<file path="src/rtl/div_pkg.sv">
// Shared widths, FSM state type and the single restoring-division step
// used by seq_divider.
package div_pkg;

   localparam int DIVIDEND_W = 32;
   localparam int DIVISOR_W  = 16;
   localparam int ITER       = 16;
   localparam int CNT_W      = $clog2(ITER);

   typedef enum logic [1:0] {
      IDLE = 2'd0,
      RUN  = 2'd1,
      DONE = 2'd2
   } div_state_e;

   typedef struct packed {
      logic [DIVISOR_W:0]   rem;
      logic [DIVISOR_W-1:0] quo;
   } div_step_t;

   // One restoring iteration: shift {rem, quo} left, keep the trial
   // subtraction only when it does not go negative.
   function automatic div_step_t div_step(input logic [DIVISOR_W:0]   rem,
                                          input logic [DIVISOR_W-1:0] quo,
                                          input logic [DIVISOR_W-1:0] dvs);
      logic [DIVISOR_W:0]   rem_sh;
      logic [DIVISOR_W-1:0] quo_sh;
      logic [DIVISOR_W+1:0] trial;
      {rem_sh, quo_sh} = {rem, quo} << 1;
      trial = {1'b0, rem_sh} - {2'b00, dvs};
      div_step.quo = quo_sh | {{(DIVISOR_W-1){1'b0}}, ~trial[DIVISOR_W+1]};
      div_step.rem = trial[DIVISOR_W+1] ? rem_sh : trial[DIVISOR_W:0];
   endfunction

endpackage

</file>
<file path="src/rtl/div_counter.sv">
// Iteration counter for seq_divider: clear wins over enable, terminal
// flags the last iteration.
module div_counter
   import div_pkg::*;
(
   input  logic clk,
   input  logic reset,
   input  logic clr,
   input  logic en,
   output logic terminal
);

   logic [CNT_W-1:0] count_q;
   logic [CNT_W-1:0] count_d;

   always_comb begin
      count_d = count_q;
      if (clr) begin
         count_d = '0;
      end else if (en) begin
         count_d = count_q + 1'b1;
      end
   end

   always_ff @(posedge clk) begin
      if (reset) begin
         count_q <= '0;
      end else begin
         count_q <= count_d;
      end
   end

   assign terminal = (count_q == CNT_W'(ITER - 1));

endmodule

</file>
<file path="src/rtl/seq_divider.sv">
// 32/16 restoring sequential divider, one quotient bit per cycle.
// Define DIV_ERR_CHECK_EN to add divide-by-zero / overflow early exit.
module seq_divider
   import div_pkg::*;
(
   input  logic                  clk,
   input  logic                  reset,
   input  logic                  start,
   input  logic [DIVIDEND_W-1:0] dividend,
   input  logic [DIVISOR_W-1:0]  divisor,
   output logic                  busy,
   output logic                  done,
   output logic [DIVISOR_W-1:0]  quotient,
   output logic [DIVISOR_W-1:0]  remainder,
   output logic                  div_by_zero,
   output logic                  overflow
);

   div_state_e           state_q, state_d;
   logic [DIVISOR_W:0]   rem_q, rem_d;
   logic [DIVISOR_W-1:0] qsh_q, qsh_d;
   logic [DIVISOR_W-1:0] dvs_q, dvs_d;
   logic [DIVISOR_W-1:0] quotient_q, quotient_d;
   logic [DIVISOR_W-1:0] remainder_q, remainder_d;
   logic                 done_q, done_d;
   logic                 cnt_clr, cnt_en, cnt_term;
   div_step_t            step;
`ifdef DIV_ERR_CHECK_EN
   logic                 dbz_q, dbz_d;
   logic                 ovf_q, ovf_d;
`endif

   div_counter u_counter (
      .clk      (clk),
      .reset    (reset),
      .clr      (cnt_clr),
      .en       (cnt_en),
      .terminal (cnt_term)
   );

   always_comb begin
      state_d     = state_q;
      rem_d       = rem_q;
      qsh_d       = qsh_q;
      dvs_d       = dvs_q;
      quotient_d  = quotient_q;
      remainder_d = remainder_q;
      done_d      = 1'b0;
      cnt_clr     = 1'b0;
      cnt_en      = 1'b0;
`ifdef DIV_ERR_CHECK_EN
      dbz_d       = dbz_q;
      ovf_d       = ovf_q;
`endif
      step = div_step(rem_q, qsh_q, dvs_q);

      case (state_q)
         IDLE: begin
            if (start) begin
               dvs_d   = divisor;
               rem_d   = {1'b0, dividend[DIVIDEND_W-1:DIVISOR_W]};
               qsh_d   = dividend[DIVISOR_W-1:0];
               cnt_clr = 1'b1;
               state_d = RUN;
`ifdef DIV_ERR_CHECK_EN
               // Error cases skip the iterations and report in the next cycle.
               if (divisor == '0) begin
                  state_d     = DONE;
                  done_d      = 1'b1;
                  quotient_d  = '1;
                  remainder_d = dividend[DIVISOR_W-1:0];
                  dbz_d       = 1'b1;
                  ovf_d       = 1'b0;
               end else if (dividend[DIVIDEND_W-1:DIVISOR_W] >= divisor) begin
                  state_d     = DONE;
                  done_d      = 1'b1;
                  quotient_d  = '1;
                  remainder_d = '1;
                  dbz_d       = 1'b0;
                  ovf_d       = 1'b1;
               end
`endif
            end
         end
         RUN: begin
            cnt_en = 1'b1;
            rem_d  = step.rem;
            qsh_d  = step.quo;
            if (cnt_term) begin
               state_d     = DONE;
               done_d      = 1'b1;
               quotient_d  = step.quo;
               remainder_d = step.rem[DIVISOR_W-1:0];
`ifdef DIV_ERR_CHECK_EN
               dbz_d       = 1'b0;
               ovf_d       = 1'b0;
`endif
            end
         end
         DONE: begin
            state_d = IDLE;
         end
         default: begin
            state_d = IDLE;
         end
      endcase
   end

   always_ff @(posedge clk) begin
      if (reset) begin
         state_q     <= IDLE;
         rem_q       <= '0;
         qsh_q       <= '0;
         dvs_q       <= '0;
         quotient_q  <= '0;
         remainder_q <= '0;
         done_q      <= 1'b0;
`ifdef DIV_ERR_CHECK_EN
         dbz_q       <= 1'b0;
         ovf_q       <= 1'b0;
`endif
      end else begin
         state_q     <= state_d;
         rem_q       <= rem_d;
         qsh_q       <= qsh_d;
         dvs_q       <= dvs_d;
         quotient_q  <= quotient_d;
         remainder_q <= remainder_d;
         done_q      <= done_d;
`ifdef DIV_ERR_CHECK_EN
         dbz_q       <= dbz_d;
         ovf_q       <= ovf_d;
`endif
      end
   end

   assign busy      = (state_q == RUN);
   assign done      = done_q;
   assign quotient  = quotient_q;
   assign remainder = remainder_q;
`ifdef DIV_ERR_CHECK_EN
   assign div_by_zero = dbz_q;
   assign overflow    = ovf_q;
`else
   assign div_by_zero = 1'b0;
   assign overflow    = 1'b0;
`endif

endmodule

</file>
<file path="config.mk">
export PLATFORM = ihp-sg13g2
export DESIGN_NAME = seq_divider
export DESIGN_NICKNAME = d
export VERILOG_FILES = /design/src/rtl/div_pkg.sv /design/src/rtl/div_counter.sv /design/src/rtl/seq_divider.sv
export SDC_FILE = /design/constraint.sdc
export NUM_CORES = 1
export LEC_CHECK = 0
export BUFFER_PORTS_ARGS = -buffer_cell sg13g2_buf_2
export CORE_AREA = 30 30 154 157
export CTS_BUF_LIST = sg13g2_buf_2
export CTS_CLUSTER_DIAMETER = 60
export DETAILED_ROUTE_END_ITERATION = 10
export DIE_AREA = 0 0 184 187
export PLACE_DENSITY = 0.91
export SLEW_MARGIN = 20
export SYNTH_ARGS = -nofsm -noshare
export SYNTH_HDL_FRONTEND = slang
export SYNTH_SLANG_ARGS = --single-unit
</file>
<file path="constraint.sdc">
create_clock -name clk -period 3.85 [get_ports clk]
set_input_delay 0.5775 -clock clk [delete_from_list [all_inputs] [get_ports clk]]
set_output_delay 0.5775 -clock clk [all_outputs]
set_load 0.02 [all_outputs]
</file>
==> summary.md <==
| Metric | Value |
|---|---|
| Yosys cell types | 34 |
| FF-to-FF Start | qsh_q[15] |
| Most frequent cell after synthesis | nand2_1 |
| Max-fanout violation count | 1 |
| H-tree lvl count | 4 |
| Setup violators final | 0 |
| Worst R2R End | rem_q[1] |
| P_leak | 346 nW |
| Top Metal Used | Metal5 |
| Final std cells w/o fill | 823 |
| Routed wl Metal4 | 1.12 mm |
| Final #Nets | 867 |
| WL/cell | 24.5 um |
| Vias per std cell | 5.99 |
| First-pass GRT wire length | 31.2 mm |
| Cell Area, Synth | 9020 um2 |
| Pre-Repair DR Iteration Count | 4 |
| I/O pins | 87 |
| Compound-Gate Fraction of Synth Area | 0.170 |
| CP peak stage delay | 360 ps |
| Postcts setup bufs | 0 |
| Total GRT Usage | 0.0796 |
| Synth area leaders | dfrbpq_1 47%, nand2_1 9.5%, a21oi_1 9.1%, nor2_1 5.5%, o21ai_1 3.9% |
| CP max stage cell | o21ai_1 |
| Critical path arrival | 2820 ps |
| Drc violations | 0 |
| Fillers | 769 |
| Design Area, Final | 10,600 um2 |
| I/O Buffers | 84 |
| Fin crit period | 2590 ps |
| Max_slew headroom | 0.842 |
| Crit path top cell by count | o21ai_1 |
| R2R depth | 13 |
| CP endpoint kind | flop |
| Hold slack | 311 ps |
| Tcrit/Tclk final | 0.674 |
| Hold crit path type | flop to flop |
| Clk sinks | 87 |
| Post-CTS resize count | 0 |
| Sequential area share after synthesis | 0.473 |
| Final HPWL DP | 16.5 mm |
| Max VDD drop | 3.04 mV |
| Synth area leader | dfrbpq_1 |
| Largest family of logic cells by synthesized area | simple AND/OR/NAND/NOR gates |
| Maxcap violations | 0 |
| CTS buffer count | 17 |
| Die Footprint | 34,400 um2 |
| Area Growth Syn to Fin | 17.3% |
| CP max FO | 8 |
| Final WL | 20.2 mm |
| Hold Crit Endpoint | quotient[15] |
| Multiplexer share of the synthesized area | 0.00402 |
| Post-synthesis simple-gate area fraction | 0.245 |
| Mapped Avg Cell Area | 14.4 um2 |
| Status | complete, but fails checks |
| Cells after DPL | 797 |
| Clock-pin slew on the worst setup and hold paths | 80 ps |
| Startpoint Class | flop |
| Die Span Y | 187 um |
| Tapcells | 0 |
| XOR/XNOR Fraction of Synth Area | 0.0483 |
| Share of the synthesized area in the top cell type | 0.473 |
| R2R setup slack | 1260 ps |
| Worst Hold Launch | qsh_q[14] |
| Post-cts hold buffer count | 0 |
| RSZ-0062 raised after global routing | no |
| Slew @ Worst Pin | 397 ps |
| Vias | 4,931 |
| Wire length on Metal2 | 10.4 mm |
| Total negative slack | 0 ps |
| Most frequent cells after synthesis | 118 x nand2_1, 90 x a21oi_1, 87 x dfrbpq_1 |
| Largest net degree at the start of global routing | 17 |
| Placed cell areas | 10,400 um2 |
| GP Congestion | 0.560 |
| Antenna violations before repair | 0 |
| Crit-path cells | nand2b_2 -> a221oi_1 -> nor2_1 -> a221oi_1 -> o21ai_1 -> o21ai_1 -> buf_1 -> buf_1 -> nor2_1 -> xor2_1 -> o21ai_1 -> o21ai_1 -> and2_1 |
| Ys flop type | dfrbpq_1 |
| Pwr dens | 183 nW/um2 |
| Syn. warnings | 1 |
| Yosys reg bits | 87 |
| Clock Skew | 21.6 ps |
| Die width | 184 um |
| Drt first-iter violations | 277 |
| ANT nets after route | 0 |
| Required @ worst endpoint | 4080 ps |
| Syn Inst Count | 626 |
| Utilization after layout | 0.688 |
| Failing checks | fanout limit |
| Max-slew violation count | 0 |
| CP Class | flop to flop |
| Clk buf depth | 2 |
| Root Buffer | buf_2 |
| TritonCTS clock tree | done |
| Fraction of layout cells with a size suffix above 1 | 0.129 |
| GRT Residual Overflow | 0 |
| Worst-Skew Late Latency | 350 ps |
| Vias in the first global route | 4,705 |
| Worst Hold Depth | 2 |
| Core area | 15,400 um2 |
| Inserted Diodes | 0 |
| Final Hold Vio Count | 0 |
| Metal3 WL post-DR | 8.65 mm |
| Initial Util | 0.586 |
| F_max | 386 MHz |
| Number of placement rows | 33 |
==> area by class of cell <==
class / count / area [um2] / share of cell area
clock buffer: 17 / 154 / 0.0146
clock inverter: 9 / 49.0 / 0.00463
inverter: 27 / 147 / 0.0139
multi-input combinational: 462 / 4210 / 0.398
sequential: 87 / 4260 / 0.403
tie: 89 / 646 / 0.0610
timing repair buffer: 132 / 1110 / 0.105
==> where the power goes <==
group	internal, mW	switching (mW)
sequential	1.26	0.0315
clock	0.0934	0.205
combinational	0.134	0.209
==> routing by layer <==
| layer | track usage | vias to the layer above |
|---|---|---|
| Metal1 | - | 2441 |
| Metal2 | 0.207 | 2251 |
| Metal3 | 0.120 | 234 |
| Metal4 | 0.00197 | 5 |
| Metal5 | 0 | - |
==> worst max-delay path: cells and delay by family (launching register included) <==
kind            cells  cell delay (ps)
compound gates      6             1340
buf+inv             2              420
simple gates        4              390
flops               1              230
xor+xnor            1              110
==> worst max path at each step <==
| stage | startpoint | end | slack (ps) | cells after the start |
|---|---|---|---|---|
| 2_1_floorplan | qsh_q[15] | rem_q[12] | 1990 | 13 |
| 3_3_place_gp | qsh_q[15] | rem_q[12] | 1500 | 12 |
| 3_5_place_dp | qsh_q[15] | rem_q[1] | 1360 | 13 |
| 4_1_cts | qsh_q[15] | rem_q[1] | 1340 | 13 |
| 5_1_grt | dvs_q[2] | rem_q[1] | 1070 | 13 |
| 6_report | qsh_q[15] | rem_q[1] | 1260 | 13 |
==> cell usage in the layout, fill, tap and decap left out, types with 5 or more instances in the layout <==
master / netlist / routed
a21o_1: 8 / 8
a21oi_1: 90 / 90
a221oi_1: 13 / 13
a22oi_1: 5 / 5
and2_1: 6 / 6
buf_1: 41 / 48
buf_2: 5 / 101
dfrbpq_1: 87 / 87
inv_1: 27 / 36
nand2_1: 118 / 118
nand2b_1: 8 / 8
nand3_1: 7 / 7
nand4_1: 6 / 6
nor2_1: 68 / 68
nor2b_1: 19 / 19
nor3_1: 24 / 24
o21ai_1: 39 / 39
or2_1: 5 / 5
tiehi: 1 / 87
xnor2_1: 17 / 17
xor2_1: 13 / 13
==> flip-flops by register name (all words and copies together), names as in the netlist <==
signal,cells
done,1
dvs_q,16
qsh_q,16
quotient,16
rem_q,16
remainder,16
state_q,2
u_counter.count_q,4
==> through the flow <==
step	worst slack, ps	power, mW
final	1260	1.93
after global routing	1070	2.01
after CTS	1340	1.93
after detailed placement	1360	1.65
after global placement	1500	1.63
after floorplan	1990	1.57
==> cells by family (layout without fill, tap and decap cells) <==
kind of cell           after synthesis  count (layout)
AND/OR/NAND/NOR                    274             274
AO/OA/AOI/OAI                      156             156
flip-flops                          87              87
other                                2              89
multiplexers                         2               2
buffers and inverters               75             185
XOR/XNOR                            30              30
Power figures use the tool's default switching activity.
